### config.mk
export PLATFORM = asap7
export DESIGN_NAME = fall_detect_sequencer_flat
export DESIGN_NICKNAME = d
export VERILOG_FILES = /design/src/rtl/fall_detect_sequencer_if.sv /design/src/rtl/fall_detect_sequencer.sv /design/src/flat_wrapper.sv
export SDC_FILE = /design/constraint.sdc
export NUM_CORES = 1
export LEC_CHECK = 0
export ABC_AREA = 1
export BUFFER_PORTS_ARGS = -buffer_cell BUFx2_ASAP7_75t_R
export CORE_UTILIZATION = 55
export CORNER = TC
export DETAILED_ROUTE_END_ITERATION = 16
export PLACE_DENSITY = 0.75
export SLEW_MARGIN = 40
export SYNTH_ARGS = -nofsm -noshare
export SYNTH_HDL_FRONTEND = slang
export SYNTH_SLANG_ARGS = --single-unit
### constraint.sdc
# times in ps, capacitances in fF
create_clock -name clk -period 3340 [get_ports clk]
set_input_delay 167 -clock clk [delete_from_list [all_inputs] [get_ports clk]]
set_output_delay 167 -clock clk [all_outputs]
set_load 1 [all_outputs]
### src/rtl/fall_detect_sequencer_if.sv
// Bus between the accelerometer reader / alarm logic and the fall-detection sequencer.
// There is no valid/ready handshake: the axis inputs are sampled once, in CAPTURE, and
// alarm_ack is a level honoured only in HOLD; every output is a registered level.
interface fall_detect_sequencer_if;
    logic signed [15:0] ax_data;
    logic signed [15:0] ay_data;
    logic signed [15:0] az_data;
    logic               alarm_ack;
    logic               fall;
    logic               busy;
    logic [31:0]        svm;
    logic [7:0]         status;
    logic [2:0]         dbg_state;

    modport master (
        output ax_data, ay_data, az_data, alarm_ack,
        input  fall, busy, svm, status, dbg_state
    );

    modport slave (
        input  ax_data, ay_data, az_data, alarm_ack,
        output fall, busy, svm, status, dbg_state
    );
endinterface

### src/rtl/fall_detect_sequencer.sv
// Time-shared fall-detection controller: tick-driven capture, gravity window, three-cycle
// SVM accumulation through one squarer, threshold compare, hit confirmation and alarm hold.
module fall_detect_sequencer #(
    parameter int unsigned TICK_DIV    = 524288,
    parameter int          T_GRAVITY   = 18000,
    parameter int unsigned T_SVM       = 500000000,
    parameter int unsigned CONFIRM     = 1,
    parameter int unsigned HOLD_CYCLES = 100000000
) (
    input  logic                    clk,
    input  logic                    reset,
    fall_detect_sequencer_if.slave  bus
);

    localparam int TW = (TICK_DIV > 1) ? $clog2(TICK_DIV) : 1;
    localparam int HW = (HOLD_CYCLES > 1) ? $clog2(HOLD_CYCLES) : 1;

    typedef enum logic [2:0] {
        S_IDLE, S_CAPTURE, S_GCHK, S_MAC_X, S_MAC_Y, S_MAC_Z, S_SCHK, S_HOLD
    } state_t;

    state_t             state_q, state_d;
    logic [TW-1:0]      tick_cnt_q, tick_cnt_d;
    logic [HW-1:0]      hold_q, hold_d;
    logic signed [15:0] ax_lat_q, ax_lat_d;
    logic signed [15:0] ay_lat_q, ay_lat_d;
    logic signed [15:0] az_lat_q, az_lat_d;
    logic [31:0]        acc_q, acc_d;
    logic [31:0]        svm_q, svm_d;
    logic [3:0]         hits_q, hits_d;
    logic               fall_q, fall_d;
    logic               busy_q, busy_d;
    logic               spass_q, spass_d;
    logic               gpass_q, gpass_d;
    logic               drop_q, drop_d;

    logic               tick;
    logic signed [15:0] mac_op;
    logic [15:0]        mac_mag;
    logic [31:0]        mac_sq;
    logic [3:0]         hits_inc;
    logic               az_in_window;

    assign tick = (tick_cnt_q == TW'(TICK_DIV - 1));

    // Single shared squarer; the operand follows the MAC state. |-32768| still fits 16 bits unsigned.
    always_comb begin
        case (state_q)
            S_MAC_X: mac_op = ax_lat_q;
            S_MAC_Y: mac_op = ay_lat_q;
            default: mac_op = az_lat_q;
        endcase
        mac_mag = mac_op[15] ? 16'(-mac_op) : 16'(mac_op);
        mac_sq  = 32'(mac_mag) * 32'(mac_mag);
    end

    assign hits_inc     = (hits_q == 4'hF) ? 4'hF : hits_q + 4'd1;
    assign az_in_window = (az_lat_q > 16'sd0) && (int'(az_lat_q) < T_GRAVITY);

    always_comb begin
        state_d    = state_q;
        tick_cnt_d = tick ? '0 : tick_cnt_q + 1'b1;
        hold_d     = hold_q;
        ax_lat_d   = ax_lat_q;
        ay_lat_d   = ay_lat_q;
        az_lat_d   = az_lat_q;
        acc_d      = acc_q;
        svm_d      = svm_q;
        hits_d     = hits_q;
        fall_d     = fall_q;
        spass_d    = spass_q;
        gpass_d    = gpass_q;
        drop_d     = drop_q;

        // A tick that finds the sequencer busy is lost; remember that for the LEDs.
        if (tick && (state_q != S_IDLE)) begin
            drop_d = 1'b1;
        end

        case (state_q)
            S_IDLE: begin
                if (tick) state_d = S_CAPTURE;
            end
            S_CAPTURE: begin
                ax_lat_d = bus.ax_data;
                ay_lat_d = bus.ay_data;
                az_lat_d = bus.az_data;
                acc_d    = '0;
                spass_d  = 1'b0;
                gpass_d  = 1'b0;
                state_d  = S_GCHK;
            end
            S_GCHK: begin
                if (az_in_window) begin
                    gpass_d = 1'b1;
                    state_d = S_MAC_X;
                end else begin
                    hits_d  = '0;
                    state_d = S_IDLE;
                end
            end
            S_MAC_X: begin
                acc_d   = acc_q + mac_sq;
                state_d = S_MAC_Y;
            end
            S_MAC_Y: begin
                acc_d   = acc_q + mac_sq;
                state_d = S_MAC_Z;
            end
            S_MAC_Z: begin
                acc_d   = acc_q + mac_sq;
                state_d = S_SCHK;
            end
            S_SCHK: begin
                svm_d = acc_q;
                if (acc_q > 32'(T_SVM)) begin
                    spass_d = 1'b1;
                    hits_d  = hits_inc;
                    if (hits_inc == 4'(CONFIRM)) begin
                        fall_d  = 1'b1;
                        hold_d  = '0;
                        state_d = S_HOLD;
                    end else begin
                        state_d = S_IDLE;
                    end
                end else begin
                    hits_d  = '0;
                    state_d = S_IDLE;
                end
            end
            S_HOLD: begin
                if (bus.alarm_ack || (hold_q == HW'(HOLD_CYCLES - 1))) begin
                    fall_d  = 1'b0;
                    hits_d  = '0;
                    hold_d  = '0;
                    state_d = S_IDLE;
                end else begin
                    hold_d = hold_q + 1'b1;
                end
            end
            default: begin
                state_d = S_IDLE;
            end
        endcase

        busy_d = (state_d != S_IDLE);
    end

    always_ff @(posedge clk or negedge reset) begin
        if (!reset) begin
            state_q    <= S_IDLE;
            tick_cnt_q <= '0;
            hold_q     <= '0;
            ax_lat_q   <= '0;
            ay_lat_q   <= '0;
            az_lat_q   <= '0;
            acc_q      <= '0;
            svm_q      <= '0;
            hits_q     <= '0;
            fall_q     <= 1'b0;
            busy_q     <= 1'b0;
            spass_q    <= 1'b0;
            gpass_q    <= 1'b0;
            drop_q     <= 1'b0;
        end else begin
            state_q    <= state_d;
            tick_cnt_q <= tick_cnt_d;
            hold_q     <= hold_d;
            ax_lat_q   <= ax_lat_d;
            ay_lat_q   <= ay_lat_d;
            az_lat_q   <= az_lat_d;
            acc_q      <= acc_d;
            svm_q      <= svm_d;
            hits_q     <= hits_d;
            fall_q     <= fall_d;
            busy_q     <= busy_d;
            spass_q    <= spass_d;
            gpass_q    <= gpass_d;
            drop_q     <= drop_d;
        end
    end

    assign bus.fall      = fall_q;
    assign bus.busy      = busy_q;
    assign bus.svm       = svm_q;
    assign bus.status    = {fall_q, spass_q, gpass_q, drop_q, hits_q};
    assign bus.dbg_state = state_q;

endmodule

### src/flat_wrapper.sv
// flat-port wrapper written by rule: the top's interface ports become plain ports
module fall_detect_sequencer_flat 
#(
    parameter int unsigned TICK_DIV    = 524288,
    parameter int          T_GRAVITY   = 18000,
    parameter int unsigned T_SVM       = 500000000,
    parameter int unsigned CONFIRM     = 1,
    parameter int unsigned HOLD_CYCLES = 100000000
)
  (clk, reset, bus_ax_data, bus_ay_data, bus_az_data, bus_alarm_ack, bus_fall, bus_busy, bus_svm, bus_status, bus_dbg_state);
  fall_detect_sequencer_if bus_i ();
  input  logic clk;
  input  logic reset;
  input wire logic [$bits(bus_i.ax_data)-1:0] bus_ax_data;
  input wire logic [$bits(bus_i.ay_data)-1:0] bus_ay_data;
  input wire logic [$bits(bus_i.az_data)-1:0] bus_az_data;
  input wire logic [$bits(bus_i.alarm_ack)-1:0] bus_alarm_ack;
  output wire logic [$bits(bus_i.fall)-1:0] bus_fall;
  output wire logic [$bits(bus_i.busy)-1:0] bus_busy;
  output wire logic [$bits(bus_i.svm)-1:0] bus_svm;
  output wire logic [$bits(bus_i.status)-1:0] bus_status;
  output wire logic [$bits(bus_i.dbg_state)-1:0] bus_dbg_state;
  assign bus_i.ax_data = bus_ax_data;
  assign bus_i.ay_data = bus_ay_data;
  assign bus_i.az_data = bus_az_data;
  assign bus_i.alarm_ack = bus_alarm_ack;
  assign bus_fall = bus_i.fall;
  assign bus_busy = bus_i.busy;
  assign bus_svm = bus_i.svm;
  assign bus_status = bus_i.status;
  assign bus_dbg_state = bus_i.dbg_state;
  fall_detect_sequencer #(.TICK_DIV(TICK_DIV), .T_GRAVITY(T_GRAVITY), .T_SVM(T_SVM), .CONFIRM(CONFIRM), .HOLD_CYCLES(HOLD_CYCLES)) u_core (.clk(clk), .reset(reset), .bus(bus_i));
endmodule
======== Word level (Yosys, flattened, before mapping) ========
Index checks and enable logic that the tools add are counted.
word-level totals
  flip-flop bits (word level) ............. 170
  bits in latches ......................... 0
  RAM bits ................................ 0
  bits in read-only memories .............. 0
  input bits .............................. 51
  output and inout bits ................... 45
  logic and storage cells ................. 83
  memories ................................ 0
operators by class
  add/sub/neg operators ................... 5
  $mul .................................... 1
  divide/modulo/power cells ............... 0
  order comparisons ....................... 3
  equality and inequality tests ........... 16
  shift-type cells ........................ 0
  mux-type cells .......................... 27
  bitwise operators ....................... 0
  reduce and logical (&&, ||, !) cells .... 17
operators with widths
  operator                                                         number
  2-to-1 mux 27 bit                                                3
  case mux 32 bit (2 select lines)                                 1
  case mux 27 bit (2 select lines)                                 1
  adder 32 bit                                                     1
  greater-than comparator 32 x 29 -> 1 bit, second input constant  1
  multiplier 16 x 16 -> 32 bit                                     1
  case mux 16 bit (2 select lines)                                 1
  adder 27 x 1 -> 27 bit, second input constant                    1
  == test 27 bit, second input constant                            1
  case mux 3 bit (8 select lines)                                  1
  adder 19 x 1 -> 19 bit, second input constant                    1
  == test 19 bit, second input constant                            1
  2-to-1 mux 19 bit                                                1
  greater-than comparator 16 x 1 -> 1 bit, second input constant   1
  < comparator 16 bit, second input constant                       1
  2-to-1 mux 16 bit                                                1
  2-to-1 mux 4 bit                                                 4
  negator 16 bit                                                   1
  == test 3 bit, second input constant                             4
  2-to-1 mux 3 bit                                                 4
  case mux 4 bit (3 select lines)                                  1
  nonzero test 3 bit                                               3
  != test 2 x 1 -> 1 bit, second input constant                    4
  nonzero test 2 bit                                               4
  other kinds (16)                                                 26

======== Logic depth before layout (Yosys ltp) ========
Gate-level depths: netlist of the first run.
  depth in word-level cells ............... 7
  depth in mapped cells ................... 44

======== Worst setup path after synthesis of the first run ========
OpenSTA, ideal clock, no wires.
  path type ............................... flip-flop to flip-flop
  start point ............................. register u_core.state_q[1] (netlist: u_core.bus.dbg_state[1])
  end point ............................... register u_core.acc_q[30]
  arrival time ............................ 1,168.7 ps
  required time ........................... 3,312.4 ps
  path slack .............................. 2,143.7 ps
  cell stages (with the launch flop) ...... 43
  buffers on the path ..................... 2
  period minus slack after synthesis ...... 1,196.3 ps
  cell sequence ........................... DFFASRHQNx1 -> BUFx12f -> NAND2x2 -> NOR2x2 -> BUFx3 -> NAND2x1 -> NAND2x1 -> NOR2x1 -> NAND2x1 -> NOR3x1 -> NOR2x1 -> XOR2x2 -> INVx1 -> NAND2x1 -> XOR2x2 -> XOR2x2 -> FAx1 -> INVx1 -> [7 not listed] -> FAx1 -> NOR2x1 -> AO21x1 -> AND2x2 -> INVx1 -> AOI22x1 -> AND3x1 -> NOR2x1 -> OR4x1 -> OA21x2 -> INVx1 -> AO21x1 -> NAND2x1 -> AOI21x1 -> NAND2x1 -> AOI21x1 -> XOR2x2 -> OAI21x1
on the way
  word-level cells in the longest chain between the ends .. 7
  elaborated cells between the ends (all ways) .. 12
  classes of those cells .................. add/sub (2); mul (1); eq/ne (4); mux (3); reduce/logical (2)
ends and longest elaborated chain
  what                                                     line                                                                                      text
  start, declared                                          fall_detect_sequencer.sv:22                                                               state_t state_q, state_d;
  start signal, assigned                                   fall_detect_sequencer.sv:166                                                              state_q <= state_d;
  == test 3 bit or == test 3 x 2 -> 1 bit (tied branches)  fall_detect_sequencer.sv:48, fall_detect_sequencer.sv:80
  case mux 16 bit (2 select lines)                         fall_detect_sequencer.sv:48                                                               case (state_q)
  negator 16 bit                                           fall_detect_sequencer.sv:53                                                               mac_mag = mac_op[15] ? 16'(-mac_op) : 16'(mac_op);
  2-to-1 mux 16 bit                                        fall_detect_sequencer.sv:53
  multiplier 16 x 16 -> 32 bit                             fall_detect_sequencer.sv:54                                                               mac_sq = 32'(mac_mag) * 32'(mac_mag);
  adder 32 bit                                             fall_detect_sequencer.sv:103, fall_detect_sequencer.sv:107, fall_detect_sequencer.sv:111
  case mux 32 bit (2 select lines)                         fall_detect_sequencer.sv:80                                                               case (state_q)
  end signal, assigned                                     fall_detect_sequencer.sv:157                                                              acc_q <= '0;
  end signal, assigned                                     fall_detect_sequencer.sv:172                                                              acc_q <= acc_d;
  end, declared                                            fall_detect_sequencer.sv:28                                                               logic [31:0] acc_q, acc_d;
Parallel ways exist; a longest one is shown, timed or not.
A chain may end at the register's enable or synchronous reset.

======== Final worst setup path of the first run ========
Ends and elaborated chain as after synthesis.

==> results of run 1 <==
placed cells by master (no fill, tap or decap), types with 4 or more instances in the layout:
cell type	instances
BUFx10	20
BUFx2	94
AND2x2	90
OR3x1	14
NAND3x1	13
OR4x1	5
AO22x1	8
OA211x2	5
NOR2x2	12
AND5x1	8
AOI21x1	40
NAND2x2	14
TIEHIx1	170
BUFx16f	5
AO21x1	154
NOR2x1	258
XNOR2x2	21
OAI21x1	43
INVx8	4
NAND3x2	8
BUFx6f	4
DFFASRHQNx1	170
AND4x1	4
MAJx2	11
NOR3x1	18
AOI22x1	10
INVx1	362
XOR2x2	158
OA21x2	30
OR5x1	5
AO32x1	37
FAx1	132
NAND2x1	129
OR2x2	7
OAI22x1	12
AND3x1	40
BUFx4f	4
report_power, final:
part	leakage [nW]	internal, mW	switching, mW
logic	214	0.00112	0.00291
registers	24.3	0.0331	0
clock network	7.71	0.0256	0.0281
total	246	0.0598	0.0310
final timing paths:
kind | endpoint | slack [ps] | cells past startpoint
max | u_core.acc_q[30] | 1890 | 38
min | u_core.tick_cnt_q[0] | 55 | 0
max reg2reg | u_core.acc_q[30] | 1890 | 38
min reg2reg | u_core.tick_cnt_q[0] | 55 | 0
max in group asynchronous | u_core.ax_lat_q[14] | 3060 | 4
min in group asynchronous | u_core.bus.svm[16] | 77 | 1
synth_stat cells, types with 2 or more instances:
| library cell | number | share of area |
|---|---|---|
| OR5x1 | 5 | 0.0024 |
| OAI21x1 | 43 | 0.021 |
| AOI211x1 | 2 | 0.0015 |
| NAND2x1 | 129 | 0.047 |
| XOR2x2 | 158 | 0.11 |
| OR2x2 | 7 | 0.0025 |
| AO21x1 | 154 | 0.056 |
| OR3x1 | 14 | 0.0051 |
| INVx2 | 2 | 0.00048 |
| AND5x1 | 8 | 0.0039 |
| XNOR2x2 | 21 | 0.014 |
| AND2x2 | 90 | 0.033 |
| NAND3x2 | 8 | 0.0097 |
| BUFx6f | 6 | 0.0036 |
| NOR3x1 | 18 | 0.012 |
| AO221x1 | 2 | 0.0012 |
| NOR2x2 | 12 | 0.0073 |
| NOR2x1 | 258 | 0.094 |
| AND3x1 | 40 | 0.015 |
| BUFx12f | 3 | 0.0033 |
| AOI221x1 | 3 | 0.0025 |
| NAND2x2 | 14 | 0.0085 |
| AO22x1 | 8 | 0.0044 |
| OAI22x1 | 12 | 0.0073 |
| FAx1 | 132 | 0.11 |
| AOI22x1 | 10 | 0.0060 |
| DFFASRHQNx1 | 170 | 0.27 |
| BUFx3 | 3 | 0.0011 |
| NAND3x1 | 13 | 0.0087 |
| BUFx2 | 46 | 0.014 |
| INVx3 | 2 | 0.00060 |
| OA21x2 | 30 | 0.013 |
| AOI21x1 | 40 | 0.019 |
| OA211x2 | 5 | 0.0024 |
| AO32x1 | 37 | 0.018 |
| AND4x1 | 4 | 0.0017 |
| MAJx2 | 11 | 0.0060 |
| OR4x1 | 5 | 0.0021 |
| INVx1 | 362 | 0.066 |
metal layers:
layer / global-route usage / routed length [µm]
M5: 0.02466 / 94
M4: 0.04059 / 527
M3: 0.2428 / 2537
M2: 0.2535 / 1690
M6: 0 / 1
M7: 0 / 0
worst register-to-register path: cells and delay by family, from the launching register on:
kind / cells / stage delay, ps
buffers and inverters: 7 / 172
XOR/XNOR: 5 / 195
AND/OR/NAND/NOR: 14 / 530
adder cells (fa/ha/maj): 4 / 226
AO/OA/AOI/OAI: 8 / 189
flip-flops: 1 / 111
sequential cells by signal, indices dropped and copies added (netlist names), 4 cells and up:
register and count:
u_core.tick_cnt_q 19, u_core.ay_lat_q 16, u_core.bus.svm 32, u_core.hold_q 27
u_core.ax_lat_q 16, u_core.hits_q 4, u_core.az_lat_q 16, u_core.acc_q 32
logic make-up after synthesis:
kind of cell	count (synthesis)	synth area share
simple gates	627	0.2532
buf+inv	426	0.08959
compound gates	346	0.1520
xor+xnor	180	0.1198
flops	170	0.2674
fa+ha+maj	143	0.1178
other cells	1	0.0001815
stage by stage:
stage | hold WS, ps | std cells | worst slack, ps
after floorplan | 51.01 | 2062 | 2144
after global placement | 52.37 | 2255 | 1906
after detailed placement | 53.30 | 2267 | 1913
after CTS | 55.38 | 2299 | 1906
after global routing | 57.48 | 2303 | 1841
final | 54.53 | 2303 | 1890
area by class of cell:
cell class | instances | area (µm²) | area share
multi-input cells | 1296 | 154.9 | 0.5854
clock buffers | 18 | 3.572 | 0.01350
well taps | 154 | 4.491 | 0.01697
repair buffers | 114 | 10.98 | 0.04149
tie cells | 170 | 7.436 | 0.02810
flip-flops and latches | 170 | 64.44 | 0.2435
inverters | 367 | 16.20 | 0.06121
clock inverters | 14 | 2.595 | 0.009807
==> flow_summary_export.csv, run 1 <==
group,metric,value,unit
floorplan,core_area,434.5,µm²
layout,area_delta_synth_final,9.807,%
timing,fmax,689.8,MHz
routing,routed_wirelength,4851,µm
routing,drc_errors,0,
setup_path,crit_buf_inv,7,
synth,postSynth.asyncResetShare,1.000,
clock_network,clock_sinks,170,
global_routing,grt_pass1_vias,15390,
synth,synth_cell_types,45,
clock_network,cts_tree,"done",
timing,skew,12.45,ps
placement,post_dp_cell_area,257.1,µm²
setup_path,crit_path_end_kind,"flip-flop",
power_and_ir_drop,p_leak,246.0,nW
setup_path,slowest_delay,111,ps
timing,maxSlewHeadroom,0.5091,
routing,vias,16050,
timing,finalMaxSlewViolations,0,
layout,antenna_cells,0,
placement,dpl.hpwl,3976,µm
setup_path,cpLargestDelayFamily,"simple AND/OR/NAND/NOR gates",
clock_network,clk_latency,98,ps
synth,syn-instance-count,1893,
worst_hold_path,hp-class,"reg2reg",
timing,min_period_over_period,0.4341,
placement,routabilityCongestion,0.6045,
layout,finish.utilization,0.6091,
setup_path,critPathMaxFanout,16,
setup_path,cp_slowest_cell,"DFFASRHQNx1",
synth,ys.flop_type,"DFFASRHQNx1",
placement,io_buffers,95,
routing,wl_per_cell,2.106,µm
setup_path,crit_type,"reg2reg",
global_routing,grt_start_max_net_pins,116,
layout,fin_nets,2319,
power_and_ir_drop,p_per_area,344.1,mW/mm²
worst_hold_path,worstHoldStart,"u_core.tick_cnt_q[0]",
timing,min_period,1450,ps
layout,stdcell_area,264.6,µm²
setup_path,startpoint_type,"flip-flop",
routing,via_per_inst,6.971,
global_routing,grt_use_total,0.1151,
setup_path,crit_arrival,1518,ps
routing,ant_nets,0,
timing,worst_pin_slew,157.1,ps
setup_path,critical_path_required,3408,ps
routing,dr.first_iter.drc_count,320,
floorplan,dieWidth,22.93,µm
run_status,outcome,"finished, final reports clean",
timing,rsz0062_at_grt,"false",
clock_network,cts_resized,0,
setup_path,critPathLaunch,"u_core.bus.dbg_state[1]",
synth,synth_area_per_cell,0.1273,µm²
layout,drive_gt1_frac,0.2369,
clock_network,cts_buffers,17,
floorplan,dieArea,525.9,µm²
timing,hold_viol_final,0,
floorplan,initial_core_util,0.5547,
setup_path,regToRegStartpoint,"u_core.bus.dbg_state[1]",
flow_run,drv_cap,0,
timing,tns,0,ps
floorplan,fp-row-count,77,
routing,drt-pass1-iter-count,4,
synth,synth-seq-cells,170,
clock_network,holdBufCountCts,0,
clock_network,clockBufferDepth,2,
synth,yosysWarnings,1,
power_and_ir_drop,vdd_drop_max,0.0003161,V
global_routing,gr-total-overflow,0,
floorplan,ios,96,
clock_network,clk_pin_slew,19,ps
clock_network,clk_root_buffer_cell,"BUFx4",
floorplan,fp.dieH,22.93,µm
power_and_ir_drop,p_total,91.06,µW
global_routing,grt_pass1_wl,7835,µm
timing,setup_viol,0,
synth,netlist_area,241.0,µm²
synth,seq_area_frac_synth,0.2674,
layout,fill_cells,2219,
setup_path,critPathMostFrequentCell,"INVx1",
clock_network,htree_num_levels,4,
clock_network,postCtsSetupRepairBufs,0,
No activity file was read; power rests on OpenSTA's default activity.
==> run 2, diff against run 1 <==
==> constraint.sdc (replaced) <==
# times in ps, capacitances in fF
create_clock -name clk -period 1510 [get_ports clk]
set_input_delay 75.5 -clock clk [delete_from_list [all_inputs] [get_ports clk]]
set_output_delay 75.5 -clock clk [all_outputs]
set_load 1 [all_outputs]
==> run 2 against run 1 <==
Flip-flop and latch count unchanged; total power rose by 120%; non-clock buffer count rose by 47; sequential share of layout area is 0.28 points lower; critical path depth stayed put; worst setup slack got worse by 1800 ps; final area rose by 1.2%; critical path type unchanged; critical endpoint unchanged; largest cell class unchanged.
==> flow_summary_export.csv, run 2 (synthesized netlist as in run 1, its figures left out) <==
group,metric,value,unit
global_routing,grt_pass1_wl,7877,µm
layout,final_cell_mix,"362 x INVx1, 258 x NOR2x1, 170 x DFFASRHQNx1, 170 x TIEHIx1, 158 x XOR2x2",
clock_network,postCtsSetupRepairBufs,0,
power_and_ir_drop,comb_power_share,0.059,
global_routing,grt_use_total,0.1158,
routing,routed_wirelength,4878,µm
layout,area_delta_synth_final,11.10,%
setup_path,critPathMostFrequentCell,"INVx1",
worst_hold_path,hp-class,"in2async",
floorplan,ios,96,
routing,ant_nets,0,
placement,routabilityCongestion,0.6174,
power_and_ir_drop,p_total,198.1,µW
timing,fmax,702.0,MHz
setup_path,cp-endpoint,"u_core.acc_q[30]",
setup_path,critical_path_required,1580,ps
flow_run,drv_cap,0,
timing,worst_pin_slew,156.9,ps
placement,place_ws,99.86,ps
routing,via_per_inst,7.017,
setup_path,reg2reg_slack,86,ps
global_routing,grt_start_max_net_pins,100,
power_and_ir_drop,seqPwrFrac,0.370,
timing,rsz0062_at_grt,"false",
clock_network,htree_num_levels,4,
power_and_ir_drop,switchingPower,66.66,µW
global_routing,gr-total-overflow,0,
floorplan,initial_core_util,0.5547,
power_and_ir_drop,pwr-share-clk,0.571,
timing,worst_slack,85.51,ps
floorplan,fp-row-count,77,
power_and_ir_drop,vdd_drop_max,0.0006214,V
layout,drive_gt1_frac,0.2532,
setup_path,critPathLaunch,"u_core.bus.dbg_state[1]",
setup_path,regToRegStartpoint,"u_core.bus.dbg_state[1]",
placement,post_dp_cell_area,256.9,µm²
power_and_ir_drop,p_per_area,739.7,mW/mm²
timing,setup_viol,0,
placement,dpl.hpwl,3967,µm
clock_network,cts_buffers,17,
layout,stdcell_area,267.8,µm²
setup_path,crit_type,"reg2reg",
routing,vias,16490,
setup_path,slowest_delay,110,ps
setup_path,rr_endpoint,"u_core.acc_q[30]",
clock_network,clock_sinks,170,
routing,wl_per_cell,2.076,µm
setup_path,cp_slowest_cell,"DFFASRHQNx1",
layout,finish.utilization,0.6163,
setup_path,crit_path_end_kind,"flip-flop",
layout,fin_nets,2366,
run_status,outcome,"finished, final reports clean",
power_and_ir_drop,swShare,0.3365,
floorplan,dieWidth,22.93,µm
routing,drc_errors,0,
clock_network,clk_latency,96,ps
setup_path,critPathMaxFanout,15,
timing,maxSlewHeadroom,0.5097,
layout,fill_cells,2167,
setup_path,r2r.worst_path.cells,38,
timing,min_period_over_period,0.9434,
power_and_ir_drop,p_leak,246.2,nW
global_routing,grt_pass1_vias,15550,
layout,antenna_cells,0,
timing,tns,0,ps
clock_network,clockBufferDepth,2,
setup_path,startpoint_type,"flip-flop",
floorplan,fp.dieH,22.93,µm
floorplan,core_area,434.5,µm²
timing,skew,7.675,ps
clock_network,cts_tree,"done",
floorplan,dieArea,525.9,µm²
power_and_ir_drop,internal_power,131.2,µW
timing,hold_viol_final,0,
layout,final_common_cell,"INVx1",
timing,min_period,1424,ps
placement,io_buffers,95,
clock_network,clk_root_buffer_cell,"BUFx4",
timing,finalMaxSlewViolations,0,
clock_network,clk_pin_slew,19,ps
routing,drt-pass1-iter-count,4,
setup_path,crit_arrival,1495,ps
routing,dr.first_iter.drc_count,461,
run 2: cell types whose count changed in the layout (fill, tap and decap cells not counted), moves of 2 or more:
cell / previous run / this run
BUFx2: 94 / 145
BUFx4f: 4 / 2
BUFx3: 1 / 5
BUFx10: 20 / 16
INVx4: 2 / 4
INVx8: 4 / 1
CKINVDCx5p33: 0 / 2
run 2: layer usage:
layer  track usage  wire [µm]  part of all wire  up-vias
M3          0.2431       2566              0.53     1058
M6               0          0                 0        0
M2          0.2605       1662              0.34     9304
M5         0.02496         96             0.020        0
M4         0.03635        553              0.11       96
M7               0          0                 0        -
M1               -          -                 -     6033
run 2: worst min path at each step:
stage | startpoint | endpoint | slack [ps] | cells past startpoint
floorplan | u_core.tick_cnt_q[0] | u_core.tick_cnt_q[0] | 51 | 0
global placement | u_core.tick_cnt_q[0] | u_core.tick_cnt_q[0] | 52 | 0
detailed placement | u_core.tick_cnt_q[0] | u_core.tick_cnt_q[0] | 53 | 0
CTS | bus_ay_data[8] | u_core.ay_lat_q[8] | 10 | 3
global route | reset | u_core.bus.svm[22] | 0.3 | 3
finish | reset | u_core.bus.svm[22] | 10 | 3
run 2: layout make-up:
| cell class | instances | area, µm² | share of cell area |
|---|---|---|---|
| clock inverter | 14 | 2.799 | 0.01045 |
| inverter | 367 | 16.20 | 0.06050 |
| multi-input combinational | 1296 | 154.9 | 0.5786 |
| clock buffer | 18 | 3.441 | 0.01285 |
| tie | 170 | 7.436 | 0.02777 |
| timing repair buffer | 161 | 14.03 | 0.05238 |
| tap | 154 | 4.491 | 0.01677 |
| sequential | 170 | 64.44 | 0.2407 |
run 2: power by group through the flow:
stage / logic [mW] / registers, mW / clock network (mW)
5_1_grt: 0.0126 / 0.0732 / 0.119
3_5_place_dp: 0.00895 / 0.0754 / 0
6_report: 0.0118 / 0.0733 / 0.113
3_3_place_gp: 0.00829 / 0.0754 / 0
2_1_floorplan: 0.00325 / 0.0754 / 0
4_1_cts: 0.0111 / 0.0733 / 0.115
run 2: what timing repair did:
item | CTS | global route
hold endpoints to repair | 67 | 19
resized for setup | 0 | 0
hold buffers | 49 | 1
run 2: through the flow:
step / hold WS (ps) / std cells
5_1_grt: 0.2983 / 2350
3_5_place_dp: 52.93 / 2265
3_3_place_gp: 52.23 / 2259
6_report: 10.03 / 2350
4_1_cts: 9.913 / 2346
2_1_floorplan: 51.01 / 2062
run 2: critical path: cells and delay by family, from the launching register on:
family                     cells  cell delay [ps]
AOI/OAI and AO/OA              7              142
xor gates and xnor gates       5              180
adders and majority gates      4              233
buffers and inverters          8              232
DFF                            1              110
and+or+nand+nor               14              488
==> run 3, diff against run 2 <==
==> constraint.sdc (replaced) <==
# times in ps, capacitances in fF
create_clock -name clk -period 1410 [get_ports clk]
set_input_delay 70.5 -clock clk [delete_from_list [all_inputs] [get_ports clk]]
set_output_delay 70.5 -clock clk [all_outputs]
set_load 1 [all_outputs]
==> run 3 against run 2 <==
Total power increased by 9.7%; routed wire length is 0.31% lower; die area stayed put; final area increased by 0.48%; flip-flop and latch count is the same; non-clock buffer count grew 5; register-to-register slack worse by 21 ps; clock skew shrank 1.1 ps; worst hold slack better by 3.2 ps; critical path depth fell by 1; worst setup slack worse by 21 ps; critical path type unchanged; largest power group unchanged.
==> flow_summary_export.csv, run 3 (synthesized netlist as in run 1, its figures left out) <==
group,metric,value,unit
setup_path,cp_slowest_cell,"DFFASRHQNx1",
timing,min_period_over_period,0.9545,
routing,drc_errors,0,
flow_run,drv_cap,0,
timing,setup_viol,0,
layout,area_delta_synth_final,11.64,%
timing,min_period,1346,ps
global_routing,grt_pass1_vias,15780,
global_routing,grt_pass1_wl,7973,µm
placement,placed_cells,2268,
clock_network,postCtsSetupRepairBufs,0,
layout,finish.utilization,0.6193,
clock_network,clk_latency,94,ps
power_and_ir_drop,seqPwrFrac,0.361,
placement,dpl.hpwl,3939,µm
floorplan,core_area,434.5,µm²
floorplan,ios,96,
layout,stdcell_count,2355,
clock_network,clk_pin_slew,18,ps
setup_path,crit_type,"reg2reg",
floorplan,initial_core_util,0.5547,
global_routing,grt_use_total,0.1162,
setup_path,critical_path_required,1479,ps
timing,maxSlewHeadroom,0.5456,
global_routing,gr-total-overflow,0,
clock_network,clock_sinks,170,
layout,final_common_cell,"INVx1",
placement,io_buffers,95,
routing,via_per_inst,6.970,
clock_network,holdBufCountCts,49,
setup_path,r2r.worst_path.cells,37,
routing,routed_wirelength,4863,µm
layout,final_cell_mix,"362 x INVx1, 258 x NOR2x1, 170 x DFFASRHQNx1, 170 x TIEHIx1, 158 x XOR2x2",
timing,tns,0,ps
timing,rsz0062_at_grt,"false",
timing,skew,6.582,ps
setup_path,regToRegStartpoint,"u_core.bus.dbg_state[1]",
placement,routabilityCongestion,0.6194,
setup_path,slowest_delay,110,ps
worst_hold_path,hp-class,"in2reg",
floorplan,fp-row-count,77,
floorplan,fp.dieH,22.93,µm
clock_network,cts_resized,0,
power_and_ir_drop,p_per_area,807.9,mW/mm²
setup_path,critPathMostFrequentCell,"INVx1",
clock_network,cts_buffers,17,
global_routing,grt_start_max_net_pins,100,
routing,vias,16410,
clock_network,clockBufferDepth,2,
power_and_ir_drop,comb_power_share,0.059,
setup_path,crit_path_end_kind,"flip-flop",
timing,fmax,743.0,MHz
routing,dr.first_iter.drc_count,323,
layout,fill_cells,2200,
clock_network,cts_tree,"done",
timing,finalMaxSlewViolations,0,
floorplan,dieArea,525.9,µm²
setup_path,startpoint_type,"flip-flop",
timing,hold_viol_final,0,
setup_path,crit_arrival,1415,ps
layout,fin_nets,2371,
power_and_ir_drop,pwr-share-clk,0.580,
power_and_ir_drop,internal_power,143.4,µW
layout,antenna_cells,0,
timing,worst_pin_slew,145.4,ps
floorplan,dieWidth,22.93,µm
layout,drive_gt1_frac,0.2549,
power_and_ir_drop,vdd_drop_max,0.0007160,V
setup_path,critPathLaunch,"u_core.bus.dbg_state[1]",
clock_network,htree_num_levels,4,
routing,wl_per_cell,2.065,µm
worst_hold_path,hold_depth,3,
setup_path,rr_endpoint,"u_core.acc_q[30]",
routing,ant_nets,0,
timing,whs,13.25,ps
power_and_ir_drop,swShare,0.3389,
run_status,outcome,"finished, final reports clean",
power_and_ir_drop,p_leak,249.1,nW
worst_hold_path,worstHoldStart,"bus_az_data[4]",
worst_hold_path,worstHoldEndpoint,"u_core.az_lat_q[4]",
clock_network,clk_root_buffer_cell,"BUFx4",
routing,drt-pass1-iter-count,4,
power_and_ir_drop,switchingPower,73.67,µW
setup_path,reg2reg_slack,64,ps
setup_path,critPathMaxFanout,15,
==> run 3: power groups by stage <==
stage	Combinational (mW)	Sequential [mW]	Clock (mW)
after detailed placement	0.00958	0.0808	0
after global routing	0.0136	0.0783	0.132
after global placement	0.00888	0.0808	0
final	0.0127	0.0785	0.126
after floorplan	0.00347	0.0808	0
after CTS	0.0119	0.0785	0.128
==> run 3: cell type report <==
cell class                 instances  area, µm²  share of cell area
tap                              154      4.491             0.01669
timing repair buffer             166      14.89             0.05533
clock buffer                      18      3.543             0.01317
multi-input combinational       1296      154.9              0.5758
sequential                       170      64.44              0.2395
inverter                         367      16.20             0.06020
clock inverter                    14      3.135             0.01165
tie                              170      7.436             0.02764
==> run 3: how the worst max path moves through the flow <==
stage / slack, ps / end / depth (start not counted)
after floorplan: 214 / u_core.acc_q[30] / 42
after CTS: 79 / u_core.acc_q[30] / 36
after global placement: 108 / u_core.acc_q[30] / 37
final: 64 / u_core.acc_q[30] / 37
after detailed placement: 82 / u_core.acc_q[30] / 37
after global routing: 16 / u_core.acc_q[30] / 37
==> run 3: worst max-delay path, delay by kind of cell (launching register included) <==
family          cells  cell delay (ps)
simple gates       14              430
fa+ha+maj           3              212
xor+xnor            5              211
compound gates      8              189
buf+inv             7              157
flops               1              110
==> run 3: stage by stage <==
stage | worst slack (ps) | total power [mW] | cell area, µm²
2_1_floorplan | 213.7 | 0.08426 | 248.4
3_3_place_gp | 107.6 | 0.08966 | 255.5
3_5_place_dp | 82.02 | 0.09035 | 257.2
4_1_cts | 79.20 | 0.2181 | 267.5
5_1_grt | 16.32 | 0.2243 | 269.1
6_report | 64.16 | 0.2174 | 269.1
==> run 3: per-layer routing <==
layer,wire (µm),vias to the layer above,global-route usage
M1,-,6043,-
M2,1664,9248,0.2606
M3,2555,1023,0.2457
M4,549,94,0.03562
M5,87,4,0.02367
M6,3,2,0.0007050
M7,4,-,0.0008512
